$ cat config.mk
export PLATFORM = ihp-sg13g2
export DESIGN_NAME = gvt_round_ctrl
export DESIGN_NICKNAME = d
export VERILOG_FILES = /design/src/rtl/chronos.sv /design/src/rtl/vt_min_reduce.sv /design/src/rtl/gvt_round_ctrl.sv
export SDC_FILE = /design/constraint.sdc
export NUM_CORES = 1
export LEC_CHECK = 0
export BUFFER_PORTS_ARGS = -buffer_cell sg13g2_buf_2
export CAP_MARGIN = 20
export CORE_UTILIZATION = 50
export CTS_BUF_LIST = sg13g2_buf_4
export DETAILED_ROUTE_END_ITERATION = 16
export GPL_ROUTABILITY_DRIVEN = 0
export GPL_TIMING_DRIVEN = 0
export PLACE_DENSITY_LB_ADDON = 0.25
export SYNTH_ARGS = -nofsm -noshare
export SYNTH_HDL_FRONTEND = slang
export SYNTH_SLANG_ARGS = --single-unit
$ cat constraint.sdc
create_clock -name clk -period 6.3 [get_ports clk]
set_clock_uncertainty 0.1 [all_clocks]
set_input_delay 0 -clock clk [delete_from_list [all_inputs] [get_ports clk]]
set_output_delay 0 -clock clk [all_outputs]
set_load 0.02 [all_outputs]
$ cat src/rtl/chronos.sv
// Shared Chronos types and constants: virtual-time layout, tile count and GVT round timing.
package chronos;

  localparam int TS_WIDTH  = 32;
  localparam int TB_WIDTH  = 32;
  localparam int C_N_TILES = 4;

  typedef logic [TS_WIDTH+TB_WIDTH-1:0] vt_t;

  localparam int GVT_INTERVAL = 64;
  localparam int GVT_TIMEOUT  = 1024;

  typedef enum logic [1:0] {
    GVT_IDLE    = 2'd0,
    GVT_COLLECT = 2'd1,
    GVT_PUBLISH = 2'd2,
    GVT_WAIT    = 2'd3
  } gvt_state_e;

endpackage

$ cat src/rtl/vt_min_reduce.sv
// Combinational masked minimum over N virtual times; masked-out entries and the
// power-of-two padding read as all ones, so an empty mask yields all ones.
module vt_min_reduce #(
  parameter int N = 4,
  parameter int W = 64
) (
  input  logic [N*W-1:0] vals_i,
  input  logic [N-1:0]   mask_i,
  output logic [W-1:0]   min_o
);

  localparam int LVLS = $clog2(N);
  localparam int P    = 1 << LVLS;

  logic [W-1:0] node [P];

  // Pairwise tree folded in place: level l leaves its P>>(l+1) winners in node[0..].
  always_comb begin
    for (int i = 0; i < P; i++) node[i] = '1;
    for (int i = 0; i < N; i++) begin
      if (mask_i[i]) node[i] = vals_i[i*W +: W];
    end
    for (int l = 0; l < LVLS; l++) begin
      for (int i = 0; i < (P >> (l + 1)); i++) begin
        node[i] = (node[2*i] < node[2*i+1]) ? node[2*i] : node[2*i+1];
      end
    end
    min_o = node[0];
  end

endmodule

$ cat src/rtl/gvt_round_ctrl.sv
// Round-based GVT sequencer: polls every tile for its LVT, min-reduces the answers
// and publishes a monotonic GVT with a one-cycle strobe.
module gvt_round_ctrl
  import chronos::*;
#(
  parameter int N_TILES  = C_N_TILES,
  parameter int VT_W     = TS_WIDTH + TB_WIDTH,
  parameter int INTERVAL = GVT_INTERVAL,
  parameter int TIMEOUT  = GVT_TIMEOUT
) (
  input  logic                    clk,
  input  logic                    rst,
  input  logic                    en,
  output logic [N_TILES-1:0]      lvt_req,
  input  logic [N_TILES-1:0]      lvt_valid,
  input  logic [N_TILES*VT_W-1:0] lvt,
  output logic [VT_W-1:0]         gvt,
  output logic                    gvt_valid,
  output logic                    busy,
  output logic                    timeout_err,
  output logic                    regress_err,
  output logic [1:0]              state_dbg
);

  localparam int TW = $clog2(TIMEOUT);
  localparam int IW = (INTERVAL > 2) ? $clog2(INTERVAL - 1) : 1;
  localparam logic [TW-1:0] TMO_LAST = TW'(TIMEOUT - 1);
  localparam logic [IW-1:0] INT_LAST = IW'((INTERVAL >= 2) ? (INTERVAL - 2) : 0);

  gvt_state_e          state_q, state_d, gap_state;
  logic [N_TILES-1:0]  pend_q, pend_d;
  logic [VT_W-1:0]     acc_q, acc_d;
  logic [TW-1:0]       tmo_q, tmo_d;
  logic [IW-1:0]       int_q, int_d;
  logic [VT_W-1:0]     gvt_q, gvt_d;
  logic                gvt_valid_q, gvt_valid_d;
  logic                tmo_err_q, tmo_err_d;
  logic                reg_err_q, reg_err_d;

  logic [N_TILES-1:0]  accept, pend_left;
  logic [VT_W-1:0]     red_min, acc_min;
  logic                start_round, gap_start;
  logic                in_collect, in_publish, in_wait;

  // Handshake: lvt_req[i] is held until a cycle with lvt_req[i] & lvt_valid[i]; that
  // cycle transfers lvt[i] and the request drops on the following edge. Valid without
  // a request is ignored.
  assign accept    = pend_q & lvt_valid;
  assign pend_left = pend_q & ~accept;

  vt_min_reduce #(
    .N (N_TILES),
    .W (VT_W)
  ) u_min (
    .vals_i (lvt),
    .mask_i (accept),
    .min_o  (red_min)
  );

  assign acc_min = (red_min < acc_q) ? red_min : acc_q;

  always_ff @(posedge clk) begin
    if (rst) state_q <= GVT_IDLE;
    else     state_q <= state_d;
  end

  // After a publish or a timeout: WAIT, unless the interval is a single cycle.
  always_comb begin
    gap_state   = (INTERVAL > 1) ? GVT_WAIT : (en ? GVT_COLLECT : GVT_IDLE);
    gap_start   = (INTERVAL == 1) && en;
    state_d     = state_q;
    start_round = 1'b0;
    unique case (state_q)
      GVT_IDLE: begin
        if (en) begin
          state_d     = GVT_COLLECT;
          start_round = 1'b1;
        end
      end
      GVT_COLLECT: begin
        if (pend_left == '0) begin
          state_d = GVT_PUBLISH;
        end else if (tmo_q == TMO_LAST) begin
          state_d     = gap_state;
          start_round = gap_start;
        end
      end
      GVT_PUBLISH: begin
        state_d     = gap_state;
        start_round = gap_start;
      end
      GVT_WAIT: begin
        if (int_q == INT_LAST) begin
          state_d     = en ? GVT_COLLECT : GVT_IDLE;
          start_round = en;
        end
      end
    endcase
  end

  always_comb begin
    busy       = (state_q != GVT_IDLE);
    in_collect = (state_q == GVT_COLLECT);
    in_publish = (state_q == GVT_PUBLISH);
    in_wait    = (state_q == GVT_WAIT);
    state_dbg  = state_q;
  end

  always_comb begin
    pend_d      = pend_q;
    acc_d       = acc_q;
    tmo_d       = tmo_q;
    int_d       = in_wait ? int_q + IW'(1) : '0;
    gvt_d       = gvt_q;
    gvt_valid_d = 1'b0;
    tmo_err_d   = tmo_err_q;
    reg_err_d   = reg_err_q;
    if (in_collect) begin
      pend_d = pend_left;
      acc_d  = acc_min;
      tmo_d  = tmo_q + TW'(1);
      // A final accept in the timeout cycle completes the round instead.
      if (pend_left != '0 && tmo_q == TMO_LAST) begin
        pend_d    = '0;
        acc_d     = '1;
        tmo_err_d = 1'b1;
      end
    end
    if (in_publish) begin
      if (acc_q >= gvt_q) begin
        gvt_d       = acc_q;
        gvt_valid_d = 1'b1;
      end else begin
        reg_err_d = 1'b1;
      end
    end
    if (start_round) begin
      pend_d = '1;
      acc_d  = '1;
      tmo_d  = '0;
    end
  end

  always_ff @(posedge clk) begin
    if (rst) begin
      pend_q      <= '0;
      acc_q       <= '1;
      tmo_q       <= '0;
      int_q       <= '0;
      gvt_q       <= '0;
      gvt_valid_q <= 1'b0;
      tmo_err_q   <= 1'b0;
      reg_err_q   <= 1'b0;
    end else begin
      pend_q      <= pend_d;
      acc_q       <= acc_d;
      tmo_q       <= tmo_d;
      int_q       <= int_d;
      gvt_q       <= gvt_d;
      gvt_valid_q <= gvt_valid_d;
      tmo_err_q   <= tmo_err_d;
      reg_err_q   <= reg_err_d;
    end
  end

  assign lvt_req     = pend_q;
  assign gvt         = gvt_q;
  assign gvt_valid   = gvt_valid_q;
  assign timeout_err = tmo_err_q;
  assign regress_err = reg_err_q;

endmodule

Word level (Yosys, flattened, before mapping):

Cells that the tools add are included.

* output and inout bits: 74
* input bits: 263
* flip-flop bits (word level): 153
* word-level logic and storage cells: 68

* equality and inequality tests: 8
* reductions and logical operators: 16
* $add $sub $neg: 2
* order comparisons: 5
* bitwise gates (word level): 6
* multiplexer cells: 22

Operators by type and width (number)
* $mux 64: 9
* $lt 64x64->1: 4
* $ge 64x64->1: 1
* $mux 4: 3
* $add 10x1->10 const B: 1
* $eq 10x10->1 const B: 1
* $and 4x4->4: 2
* $mux 2: 4
* $pmux 2 s4: 1
* $reduce_and 2->1: 4
* $reduce_or 2->1: 4
* $add 6x1->6 const B: 1
* $eq 6x6->1 const B: 1
* $reduce_bool 2->1: 3
* $eq 2x2->1 const B: 2
* $logic_not 4->1: 1
* $mux 1: 4
* $not 4->4: 1
* $reduce_bool 4->1: 1
* $ne 3x1->1 const B: 1
* $not 1->1: 3
* $pmux 1 s3: 1
* $reduce_and 3->1: 1
* $eq 2x1->1 const B: 1
* other kinds (4): 4

Logic depth before layout (Yosys ltp):

Gate-level depths: netlist of the first run.

* depth in word-level cells: 9
* depth in mapped cells: 41
* mapped depth without buffers: 24

Modules after synthesis:

A second synthesis of the first run with hierarchy kept.

* cells, all modules: 2878
* area total of the unflattened synthesis: 35172.1 um2

Modules (own cells, without submodules)
* gvt_round_ctrl: sequential area each 7495.3 um2, instances 1, cells an instance 1206, area each 18248.9 um2
* vt_min_reduce: sequential area each 0.0 um2, instances 1, cells an instance 1672, area each 16923.3 um2

Worst setup path after synthesis of the first run:

Ideal clock, no wire load.

* kind: reg-to-reg
* start point: register pend_q[3] (netlist: lvt_req[3])
* end point: register acc_q[0]
* setup slack: 1.803 ns
* path buffers: 12
* data required time: 6.078 ns
* setup time: 0.122 ns
* cell stages (with the launch flop): 37
* data arrival time: 4.275 ns
* period minus slack after synthesis: 4.497 ns
* cell sequence: dfrbpq_1 -> buf_2 -> nand3b_1 -> nor2b_1 -> or4_1 -> a221oi_1 -> and4_1 -> buf_8 -> nand4_1 -> a21oi_1 -> buf_8 -> or3_2 -> buf_16 -> buf_16 -> mux2_1 -> buf_1 -> xor2_1 -> nor4_1 -> and3_2 -> and4_1 -> buf_8 -> and3_2 -> buf_8 -> a21o_2 -> buf_8 -> nor2_2 -> buf_8 -> mux2_1 -> a22oi_1 -> and4_1 -> nand4_1 -> nor4_2 -> o21ai_1 -> nand2_2 -> buf_16 -> buf_16 -> mux2_1

* longest elaborated chain between the ends: 9
* elaborated cells on any way between the ends: 15
* classes of those cells: 3 x order compare; 5 x mux; 3 x bitwise; 4 x reduce/logical

Ends and longest elaborated chain
* start, declared: RTL line gvt_round_ctrl.sv:31 `logic [N_TILES-1:0] pend_q, pend_d;`
* start signal, assigned: RTL line gvt_round_ctrl.sv:155 `pend_q <= pend_d;`
* $and 4x4->4: RTL line gvt_round_ctrl.sv:48 `assign accept = pend_q & lvt_valid;`
* $mux 64: RTL line vt_min_reduce.sv:21 `if (mask_i[i]) node[i] = vals_i[i*W +: W];`
* $lt 64x64->1: RTL line vt_min_reduce.sv:25 `node[i] = (node[2*i] < node[2*i+1]) ? node[2*i] : node[2*i+1];`
* $mux 64: RTL line vt_min_reduce.sv:25
* $lt 64x64->1: RTL line vt_min_reduce.sv:25
* $mux 64: RTL line vt_min_reduce.sv:25
* $lt 64x64->1: RTL line gvt_round_ctrl.sv:60 `assign acc_min = (red_min < acc_q) ? red_min : acc_q;`
* $reduce_bool 2->1 (no source line)
* $reduce_and 2->1 (no source line)
* end signal, assigned: RTL line gvt_round_ctrl.sv:147 `acc_q <= '1;`
* end signal, assigned: RTL line gvt_round_ctrl.sv:156 `acc_q <= acc_d;`
* end, declared: RTL line gvt_round_ctrl.sv:32 `logic [VT_W-1:0] acc_q, acc_d;`

Parallel ways exist; a longest one is shown, timed or not. The select of a mux whose other input is x is not followed.
A chain may end at the register's enable or synchronous reset.

Worst setup path in the final report of the first run:

* start point: register pend_q[0] (netlist: lvt_req[0])
* end point: register acc_q[45]

The elaborated chain is that of the path after synthesis.

==> results of run 1 <==
-- path summary, 6_finish.rpt --
kind                            startpoint                        to  slack (ps)  cells after the start
setup / recovery   lvt_req[0]$_SDFFE_PP0P_    acc_q[45]$_SDFFE_PP1P_         220                     48
hold reg to reg   timeout_err$_SDFFE_PP0P_  timeout_err$_SDFFE_PP0P_         220                      2
setup reg to reg   lvt_req[0]$_SDFFE_PP0P_    acc_q[45]$_SDFFE_PP1P_         220                     48
hold / removal                    lvt[195]     acc_q[3]$_SDFFE_PP1P_          70                      6
-- metal layers --
metal | track usage | part of all wire | vias to the layer above
Metal1 | - | - | 11900
Metal2 | 0.352 | 0.40 | 11500
Metal4 | 0.0318 | 0.13 | 72
Metal5 | 0.000942 | 0.0064 | -
Metal3 | 0.278 | 0.46 | 1587
-- final cells by class --
class	count	area, sq um
Buffer	331	4190
Clock buffer	49	711
Clock inverter	7	38.1
Fill cell	4287	29200
Inverter	262	1430
Multi-Input combinational cell	2312	24500
Sequential cell	153	7500
Tie cell	153	1110
Timing Repair Buffer	556	5690
-- flip-flops by register name, indices dropped and copies added, names as in the netlist --
signal       cells
tmo_q           10
acc_q           64
gvt_valid        1
state_dbg        2
gvt             64
regress_err      1
timeout_err      1
lvt_req          4
int_q            6
-- power breakdown --
part | switching, mW | internal, mW
combinational | 1.72 | 1.72
clock | 0.266 | 0.288
sequential | 0.0531 | 1.44
total | 2.04 | 3.45
-- per-stage QoR --
stage	hold WS (ps)	power (mW)	TNS (ps)
4_1_cts	6.51	5.20	0
3_3_place_gp	109	4.36	0
5_1_grt	22.2	5.75	-2110
2_1_floorplan	17.6	3.66	0
6_report	67.2	5.49	0
3_5_place_dp	108	4.50	-176090
-- Yosys cell counts --
cell,count
nand2_1,291
a21o_1,67
a21oi_2,8
nand2b_2,1
and2_1,45
nor3_1,48
nand4_1,49
buf_1,199
buf_8,48
nor3_2,1
buf_4,32
xor2_1,41
nor2_2,3
and3_1,13
nor2b_1,140
or3_2,1
or3_1,10
dfrbpq_1,153
mux2_2,3
nand2b_1,140
tiehi,1
nand3_1,96
xnor2_1,48
nor4_1,39
buf_16,16
nand3b_1,48
a21o_2,2
or4_1,12
or2_1,33
a21oi_1,160
inv_1,262
buf_2,42
nor2_1,300
nand2_2,4
a221oi_1,97
a22oi_1,139
and4_1,18
nor4_2,4
mux2_1,240
and3_2,3
o21ai_1,208
-- repair_timing --
item / in CTS / in global routing
hold buffers: 6 / 1
pin swaps: 28 / 57
endpoints found under the setup margin: 64 / 64
setup buffers: 51 / 51
hold endpoints to repair: 19 / 1
gates resized for setup: 130 / 94
-- logic make-up after synthesis --
family | count (synthesis)
and+or+nand+nor | 1299
AOI/OAI and AO/OA | 681
buffers and inverters | 599
muxes | 243
DFF | 153
xor gates and xnor gates | 89
other | 1
-- worst max-delay path: cells and delay by family (launching register included) --
| family | cells | cell delay [ps] |
|---|---|---|
| compound gates | 12 | 1580 |
| buf+inv | 24 | 2430 |
| flops | 1 | 250 |
| mux | 1 | 160 |
| simple gates | 11 | 1430 |
==> metrics.md, run 1 <==
| Metric | Value |
|---|---|
| Leading area contributor after synthesis | `dfrbpq_1` |
| Fin crit period | `between 6000 and 7000 ps` |
| Placed insts | `approximately 3.7k` |
| Main combinational cell family by area after synthesis | `simple AND/OR/NAND/NOR gates` |
| Simple-Gate Fraction of Synth Area | `0.304` |
| Peak Freq | `0.164 GHz` |
| WP data required | `between 6000 and 7000 ps` |
| # setup viols final | `0` |
| Drt first pass iters | `5` |
| Post-synthesis compound-gate area fraction | `0.194` |
| # H-tree levels | `5` |
| Crit Path Category | `flop to flop` |
| Worst-path clk slew | `about 60 ps` |
| Ant diodes | `0` |
| Post-Syn Area | `between 30000 and 40000 sq um` |
| Largest net degree at the start of global routing | `17` |
| XOR/XNOR Fraction of Synth Area | `0.0345` |
| Slowest cell on crit path | `dfrbpq_2` |
| Number of placement rows | `between 70 and 80` |
| P&R area growth vs syn | `20.7%` |
| Max incr delay on CP | `250 ps` |
| Worst Setup End Kind | `flop` |
| Placed cell area | `roughly 42000 sq um` |
| Post-Syn Instances | `slightly above 3k` |
| Antenna viol nets, final | `0` |
| Die Span Y | `~310 um` |
| WL/cell | `~32 um` |
| Sequential area share after synthesis | `0.200` |
| CTS buffer count | `49` |
| Failing checks | `max-fanout violations` |
| Post-layout instance area | `45200 sq um` |
| Core Util, Final | `0.608` |
| Arrival @ worst endpoint | `approximately 6300 ps` |
| Clock Latency Late Sink | `approximately 440 ps` |
| 1st-iter DRT viols | `~2.5k` |
| Max VDD drop | `roughly 0.0031 V` |
| Clock Root Buffer | `buf_4` |
| Outcome | `finished with violations` |
| Die footprint | `roughly 95000 sq um` |
| CTS max path bufs | `3` |
| Via count | `roughly 25k` |
| Global Route Usage Sum | `0.163` |
| Most frequent cells in the layout | `buf_2 (379), buf_1 (349), nor2_1 (297), nand2_1 (287), inv_1 (269)` |
| Leakage | `between 2000 and 2500 nW` |
| Commonest non-fill, non-tap cell in the layout | `buf_2` |
| PortBufs | `approximately 310` |
| First-pass GRT wire length | `176000 um` |
| Wire length on Metal2 | `49500 um` |
| Tap cell count | `0` |
| DPL Wire Length | `103000 um` |
| Routed WL | `123000 um` |
| Yosys warns | `1` |
| Die W | `between 300 and 400 um` |
| Max-Cap Viols | `0` |
| Pins over their fanout limit | `1` |
| Actual slew at the worst max-slew pin | `about 670 ps` |
| Hold WC Path Type | `primary input to flop` |
| Critical-path maximum fanout | `8` |
| Core Area | `74300 sq um` |
| Synth top area share | `0.200` |
| Yosys cell types | `41` |
| Top area cells in the synthesized netlist | `dfrbpq_1 (20%), mux2_1 (12%), nor2_1 (5.8%), nand2_1 (5.6%), o21ai_1 (5.0%)` |
| Initial cell density of the core | `0.503` |
| Layout net count | `around 4.1k` |
| CTS sink count | `approximately 150` |
| # IOs | `about 340` |
| Multiplexer share of the synthesized area | `0.118` |
| FF+latch count, synth | `between 150 and 200` |
| Max transition margin | `0.734` |
| Via/cell ratio | `approximately 6.6` |
| DR DRC count | `0` |
| Mean Syn Cell Area | `about 12 sq um` |
| Vias in the first global route | `23.8k` |
| Setup crit start kind | `flop` |
| Max Slew Vio Count | `0` |
| Most frequent cell on the critical path | `buf_8` |
| CTS tree | `done` |
| Final Non-Filler Cells | `~3.8k` |
| Congestion Overflow GR | `0` |
| Setup ws final | `221 ps` |
| Share of cells above drive strength 1 | `0.170` |
| Setup WS pre-CTS | `-2990 ps` |
| Final period util | `0.965` |
| Routed wl Metal4 | `approximately 16000 um` |
| Initial antenna violation count | `0` |
| Power per Cell Area | `121 nW/um^2` |
| Detail Route Metal3 WL | `approximately 57000 um` |
| Final number of hold-violating endpoints | `0` |
No activity file was read; power rests on OpenSTA's default activity.
==> run 2: changes to the inputs <==
--- a/config.mk
+++ b/config.mk
@@ -15,4 +15,5 @@
 export PLACE_DENSITY_LB_ADDON = 0.25
 export SYNTH_ARGS = -nofsm -noshare
 export SYNTH_HDL_FRONTEND = slang
+export SYNTH_HIERARCHICAL = 1
 export SYNTH_SLANG_ARGS = --single-unit
==> run 2 against run 1 <==
Net effect:
- the run still ends with max-fanout violations unresolved
- largest cell class unchanged
- highest routed layer unchanged
- cell count fell by 6.2%
- fmax rose by 0.44%
- global-route usage rose by 0.33 points
- power fell by 24%
- register-to-register slack improved by 30 ps
- sequential share of layout area rose by 1.1 points
- worst hold slack got worse by 17 ps
- area after synthesis fell by 6.0%
- critical path type unchanged
==> metrics.md, run 2 <==
| Metric | Value |
|---|---|
| Setup WS pre-CTS | `-2140 ps` |
| Clock Latency Late Sink | `420 ps` |
| DR DRC count | `0` |
| WP data required | `6500 ps` |
| Combinational share of power | `0.536` |
| Outcome | `finished with violations` |
| Failing checks | `max-fanout violations` |
| Layout net count | `roughly 3.8k` |
| Post-Syn Area | `about 35000 sq um` |
| # setup viols final | `0` |
| Initial cell density of the core | `0.509` |
| Final period util | `0.961` |
| Pins over their fanout limit | `1` |
| Top area cells in the synthesized netlist | `dfrbpq_1 (21%), mux2_1 (8.0%), nand2b_1 (7.6%), a21oi_1 (6.4%), o21ai_1 (4.9%)` |
| Ant diodes | `0` |
| R2r worst-path depth | `47` |
| Post-Syn Instances | `around 2.9k` |
| Critical-path maximum fanout | `8` |
| Fin crit period | `between 6000 and 7000 ps` |
| Drt first pass iters | `6` |
| Commonest non-fill, non-tap cell in the layout | `buf_2` |
| Switching part of the total | `0.355` |
| Setup ws final | `between 200 and 250 ps` |
| R2r setup slk | `~250 ps` |
| Final Non-Filler Cells | `between 3k and 4k` |
| CTS sink count | `roughly 150` |
| Max Slew Vio Count | `0` |
| Via/cell ratio | `just under 7` |
| Congestion Overflow GR | `0` |
| Commonest cells in the netlist | `nand2b_1 (295), inv_1 (270), a21oi_1 (247)` |
| Die W | `300 um` |
| Yosys warns | `4` |
| Antenna viol nets, final | `0` |
| Most frequent cell on the critical path | `buf_8` |
| Share of cells above drive strength 1 | `0.193` |
| Placed insts | `between 3k and 4k` |
| Wire length on Metal2 | `between 40000 and 50000 um` |
| Top cell family by delay on the critical path | `buffers and inverters` |
| Clock share of power | `0.131` |
| Final number of hold-violating endpoints | `0` |
| DPL Wire Length | `around 100000 um` |
| # H-tree levels | `5` |
| CTS max path bufs | `3` |
| Number of placement rows | `69` |
| Global Route Usage Sum | `0.167` |
| FF-to-FF Start | `lvt_req[3]$_SDFFE_PP0P_` |
| Clock Root Buffer | `buf_4` |
| Leakage | `1910 nW` |
| Crit path depth | `47` |
| Largest net degree at the start of global routing | `17` |
| Bufs and invs on worst path | `22` |
| Internal Pwr Total | `approximately 2.7 mW` |
| FF+latch count, synth | `between 150 and 200` |
| Core Area | `slightly below 70000 sq um` |
| Mean Syn Cell Area | `around 12 sq um` |
| Vias in the first global route | `about 23k` |
| Via count | `roughly 25k` |
| Arrival @ worst endpoint | `6250 ps` |
| Worst Setup End Kind | `flop` |
| Die footprint | `between 90000 and 100000 sq um` |
| Slowest cell on crit path | `mux2_1` |
| Crit Path Category | `flop to flop` |
| Worst-path clk slew | `50 ps` |
| Initial antenna violation count | `0` |
| CTS tree | `done` |
| Placed cell area | `40100 sq um` |
| Synth top area share | `0.213` |
| Worst r2r dst | `acc_q[59]$_SDFFE_PP1P_` |
| Most frequent cells in the layout | `buf_2 (414), nand2b_1 (293), inv_1 (277), a21oi_1 (242), buf_1 (196)` |
| Sequential Power Share | `0.333` |
| Hold WC Path Type | `primary input to flop` |
| Critical path origin | `lvt_req[3]$_SDFFE_PP0P_` |
| Sw power | `around 1.5 mW` |
| # IOs | `around 340` |
| Leading area contributor after synthesis | `dfrbpq_1` |
| PortBufs | `around 310` |
| WL/cell | `33.4 um` |
| Post-layout instance area | `around 42000 sq um` |
| Max VDD drop | `just under 0.003 V` |
| Peak Freq | `0.165 GHz` |
| CTS buffer count | `slightly below 50` |
| Die Span Y | `around 300 um` |
| Detail Route Metal3 WL | `52300 um` |
| Hold path start | `lvt[66]` |
| Actual slew at the worst max-slew pin | `a little over 400 ps` |
| Synth Flop Type | `dfrbpq_1` |
| First-pass GRT wire length | `between 150000 and 200000 um` |
| Setup crit end | `acc_q[59]$_SDFFE_PP1P_` |
| Cell with the most instances after synthesis | `nand2b_1` |
| Sequential area share after synthesis | `0.213` |
| Routed wl Metal4 | `16900 um` |
| P&R area growth vs syn | `20.3%` |
| Routed WL | `120000 um` |
| Power per Cell Area | `a little under 100 nW/um^2` |
| Setup crit start kind | `flop` |
| Max incr delay on CP | `between 200 and 300 ps` |
| Yosys cell types | `38` |
| Highest metal layer with signal wires | `Metal5` |
| 1st-iter DRT viols | `approximately 2.7k` |
| Max transition margin | `0.837` |
| Tap cell count | `0` |
| Max-Cap Viols | `0` |
-- run 2: cell count changes in the layout (fill, tap and decap cells not counted), sizes merged, moves of 18 or more --
| cell | previous run | this run |
|---|---|---|
| a22oi | 139 | 96 |
| nor3 | 49 | 195 |
| a21oi | 168 | 251 |
| nand3 | 96 | 76 |
| mux2 | 243 | 156 |
| buf | 929 | 785 |
| nor2 | 303 | 170 |
| a221oi | 97 | 115 |
| nand3b | 48 | 27 |
| nand2b | 141 | 296 |
| nand2 | 295 | 121 |
| o21ai | 208 | 189 |
-- run 2: per-layer routing --
layer / vias to the layer above / GRT usage
Metal3: 1936 / 0.270
Metal2: 11100 / 0.372
Metal4: 117 / 0.0371
Metal1: 11400 / -
Metal5: - / 0.000460
-- run 2: tightest hold or removal path: cells and delay by family --
kind,cells,cell delay (ps)
AO/OA/AOI/OAI,2,120
buffers and inverters,1,70
AND/OR/NAND/NOR,3,190
multiplexers,1,120
-- run 2: logic make-up (layout without fill, tap and decap cells) --
logic type | Yosys count | in the layout | share of synthesized area
buf+inv | 522 | 1077 | 0.131
xor+xnor | 84 | 84 | 0.0347
mux | 156 | 156 | 0.0805
flops | 153 | 153 | 0.213
compound gates | 719 | 719 | 0.216
other cells | 1 | 153 | 0.000206
simple gates | 1243 | 1243 | 0.325
-- run 2: how the worst min path moves through the flow --
stage / endpoint / slack, ps / depth (start not counted)
detailed placement: state_dbg[1]$_SDFFE_PP0P_ / 130 / 3
global route: acc_q[2]$_SDFFE_PP1P_ / 30 / 7
floorplan: state_dbg[0]$_SDFFE_PP0P_ / 30 / 2
CTS: acc_q[2]$_SDFFE_PP1P_ / 30 / 7
finish: acc_q[2]$_SDFFE_PP1P_ / 50 / 7
global placement: state_dbg[0]$_SDFFE_PP0P_ / 110 / 3
-- run 2: final cells by class --
type / count / area (sq um)
flip-flops and latches: 153 / 7500
multi-input cells: 2202 / 23400
fillers: 3887 / 26800
repair buffers: 500 / 4870
tie cells: 153 / 1110
plain buffers: 248 / 3160
inverters: 273 / 1490
clock inverters: 7 / 38.1
clock buffers: 49 / 711
-- run 2: what timing repair did --
action | in CTS | in global routing
resized for setup | 114 | 94
endpoints found under the setup margin | 64 | 64
hold endpoints to repair | 20 | 0
pin swaps | 25 | 46
setup buffers | 23 | 19
hold buffers | 12 | 0
-- run 2: power groups by stage --
stage | combinational, mW | clock, mW | sequential, mW
2_1_floorplan | 1.38 | 0 | 1.41
3_3_place_gp | 1.90 | 0 | 1.40
3_5_place_dp | 2.02 | 0 | 1.40
4_1_cts | 2.12 | 0.549 | 1.39
5_1_grt | 2.35 | 0.596 | 1.40
6_report | 2.24 | 0.548 | 1.39
-- run 2: per-stage QoR --
stage | hold slack (ps) | TNS, ps | utilization | power, mW
2_1_floorplan | 27.1 | 0 | - | 2.80
3_3_place_gp | 108 | 0 | 0.566 | 3.30
3_5_place_dp | 125 | -129590 | 0.580 | 3.43
4_1_cts | 30.8 | 0 | 0.603 | 4.06
5_1_grt | 31.9 | -662 | 0.612 | 4.35
6_report | 50.5 | 0 | 0.612 | 4.17
==> run 3: changes to the inputs <==
--- a/config.mk
+++ b/config.mk
@@ -7,7 +7,10 @@
 export LEC_CHECK = 0
 export BUFFER_PORTS_ARGS = -buffer_cell sg13g2_buf_2
 export CAP_MARGIN = 20
-export CORE_UTILIZATION = 50
+export CELL_PAD_IN_SITES_DETAIL_PLACEMENT = 1
+export CELL_PAD_IN_SITES_GLOBAL_PLACEMENT = 1
+export CORE_MARGIN = 20
+export CORE_UTILIZATION = 46
 export CTS_BUF_LIST = sg13g2_buf_4
 export DETAILED_ROUTE_END_ITERATION = 16
 export GPL_ROUTABILITY_DRIVEN = 0
==> run 3 against run 2 <==
Net effect:
- the flow still finishes with violations (max-fanout violations)
- sequential power about the same
- largest power group unchanged
- critical path depth is 2 higher
- fmax decreased by 1.1%
- worst setup slack got worse by 68 ps
- wire length up 14%
- die area is 11% higher
- final area is 1.2% higher
- power is 3.1% higher
- via count up 2.5%
==> metrics.md, run 3 (synthesized netlist as in run 2, its figures left out) <==
| Metric | Value |
|---|---|
| Combinational share of power | `0.549` |
| Fin crit period | `a little over 6000 ps` |
| Max incr delay on CP | `between 200 and 250 ps` |
| Outcome | `finished with violations` |
| # setup viols final | `0` |
| Placed cell area | `40100 sq um` |
| Clock share of power | `0.128` |
| CTS max path bufs | `3` |
| Largest net degree at the start of global routing | `17` |
| Routed WL | `~140000 um` |
| First-pass GRT wire length | `around 190000 um` |
| Max Slew Vio Count | `0` |
| CTS buffer count | `around 50` |
| GR peak layer | `Metal2` |
| Congestion Overflow GR | `0` |
| 1st-iter DRT viols | `2406` |
| R2r worst-path depth | `49` |
| Max VDD drop | `0.00143 V` |
| Clock Root Buffer | `buf_4` |
| Max transition margin | `0.828` |
| Share of cells above drive strength 1 | `0.199` |
| Worst Setup End Kind | `flop` |
| Via count | `approximately 25k` |
| Post-layout instance area | `roughly 43000 sq um` |
| Routed wl Metal4 | `between 15000 and 20000 um` |
| P&R area growth vs syn | `21.7%` |
| Actual slew at the worst max-slew pin | `roughly 430 ps` |
| Global Route Usage Sum | `0.169` |
| Failing checks | `max-fanout violations` |
| Via/cell ratio | `around 7.0` |
| CTS tree | `done` |
| Sw power | `1.56 mW` |
| Detail Route Metal3 WL | `58200 um` |
| Leakage | `1860 nW` |
| # H-tree levels | `5` |
| Drt first pass iters | `5` |
| # IOs | `roughly 340` |
| Worst-path clk slew | `about 40 ps` |
| Arrival @ worst endpoint | `about 6300 ps` |
| Initial cell density of the core | `0.468` |
| Final number of hold-violating endpoints | `0` |
| Hold WC Path Type | `primary input to flop` |
| Antenna viol nets, final | `0` |
| Crit Path Category | `flop to flop` |
| GR Metal3 Demand/Resource | `0.266` |
| Max-Cap Viols | `0` |
| FF-to-FF Start | `lvt_req[0]$_SDFFE_PP0P_` |
| WP data required | `6490 ps` |
| Most frequent cell on the critical path | `buf_8` |
| Vias in the first global route | `about 24k` |
| Setup crit end | `acc_q[62]$_SDFFE_PP1P_` |
| Tap cell count | `0` |
| Fin Setup TNS | `0 ps` |
| Critical-path maximum fanout | `8` |
| Metal4 usage | `0.0307` |
| PortBufs | `approximately 310` |
| Sequential Power Share | `0.323` |
| Commonest non-fill, non-tap cell in the layout | `buf_2` |
| Setup crit start kind | `flop` |
| WL/cell | `roughly 38 um` |
| Internal Pwr Total | `2.74 mW` |
| Layout net count | `3863` |
| Global routing usage on Metal2 | `0.395` |
| Initial antenna violation count | `0` |
| Number of placement rows | `72` |
| Final period util | `0.972` |
| Most frequent cells in the layout | `buf_2 (414), nand2b_1 (294), inv_1 (277), a21oi_1 (241), buf_1 (195)` |
| Switching part of the total | `0.363` |
| Wire length on Metal2 | `around 61000 um` |
| Slowest cell on crit path | `mux2_2` |
| DPL Wire Length | `between 100000 and 150000 um` |
| Ant diodes | `0` |
| Power per Cell Area | `101 nW/um^2` |
| R2r setup slk | `between 150 and 200 ps` |
| DR DRC count | `0` |
| Worst r2r dst | `acc_q[62]$_SDFFE_PP1P_` |
| Die Span Y | `317 um` |
| Die W | `317 um` |
| Core Area | `75100 sq um` |
| Setup WS pre-CTS | `-2650 ps` |
| Peak Freq | `between 0.15 and 0.2 GHz` |
| Setup ws final | `approximately 180 ps` |
| Clock Latency Late Sink | `420 ps` |
| Pins over their fanout limit | `1` |
| CTS sink count | `153` |
| Critical path origin | `lvt_req[0]$_SDFFE_PP0P_` |
| Die footprint | `approximately 100000 sq um` |
[run 3: final cells by class]
type / count / area, sq um
Clock buffer: 49 / 711
Tie cell: 153 / 1110
Inverter: 273 / 1490
Sequential cell: 153 / 7500
Fill cell: 5728 / 32300
Timing Repair Buffer: 522 / 5350
Clock inverter: 7 / 38.1
Multi-Input combinational cell: 2202 / 23400
Buffer: 246 / 3190
[run 3: what timing repair did]
item,in CTS,in global routing
hold endpoints to repair,20,0
setup buffers,28,35
endpoints found under the setup margin,64,64
hold buffers,12,0
pin swaps,21,66
resized for setup,143,118
[run 3: per-stage QoR]
step / instances / utilization / power (mW) / hold slack [ps]
3_3_place_gp: 3341 / 0.521 / 3.33 / 109
6_report: 3605 / 0.570 / 4.30 / 59.9
5_1_grt: 3605 / 0.570 / 4.48 / 31.6
4_1_cts: 3572 / 0.557 / 4.13 / 33.3
3_5_place_dp: 3477 / 0.534 / 3.48 / 133
2_1_floorplan: 3030 / - / 2.80 / 27.1
[run 3: per-layer routing]
layer | vias up | share of wire
Metal5 | - | 0.0070
Metal1 | 11400 | -
Metal4 | 90 | 0.11
Metal3 | 1656 | 0.43
Metal2 | 12000 | 0.45
[run 3: worst min-delay path by stage]
stage | start | endpoint | slack [ps] | cells after the start
5_1_grt | lvt_valid[0] | lvt_req[0]$_SDFFE_PP0P_ | 30 | 5
2_1_floorplan | en | state_dbg[0]$_SDFFE_PP0P_ | 30 | 2
3_3_place_gp | en | state_dbg[0]$_SDFFE_PP0P_ | 110 | 3
3_5_place_dp | en | state_dbg[0]$_SDFFE_PP0P_ | 130 | 3
6_report | lvt[66] | acc_q[2]$_SDFFE_PP1P_ | 60 | 7
4_1_cts | lvt[66] | acc_q[2]$_SDFFE_PP1P_ | 30 | 7
[run 3: worst max-delay path: cells and delay by family (launching register included)]
kind / cells / cell delay [ps]
buffers and inverters: 25 / 2690
and+or+nand+nor: 10 / 1250
AOI/OAI and AO/OA: 11 / 1200
muxes: 2 / 420
DFF: 1 / 210
xor gates and xnor gates: 1 / 130
[run 3: power by group through the flow]
stage | clock network (mW) | logic, mW | registers [mW]
2_1_floorplan | 0 | 1.38 | 1.41
3_3_place_gp | 0 | 1.93 | 1.40
3_5_place_dp | 0 | 2.08 | 1.40
4_1_cts | 0.556 | 2.19 | 1.39
5_1_grt | 0.603 | 2.48 | 1.40
6_report | 0.552 | 2.36 | 1.39
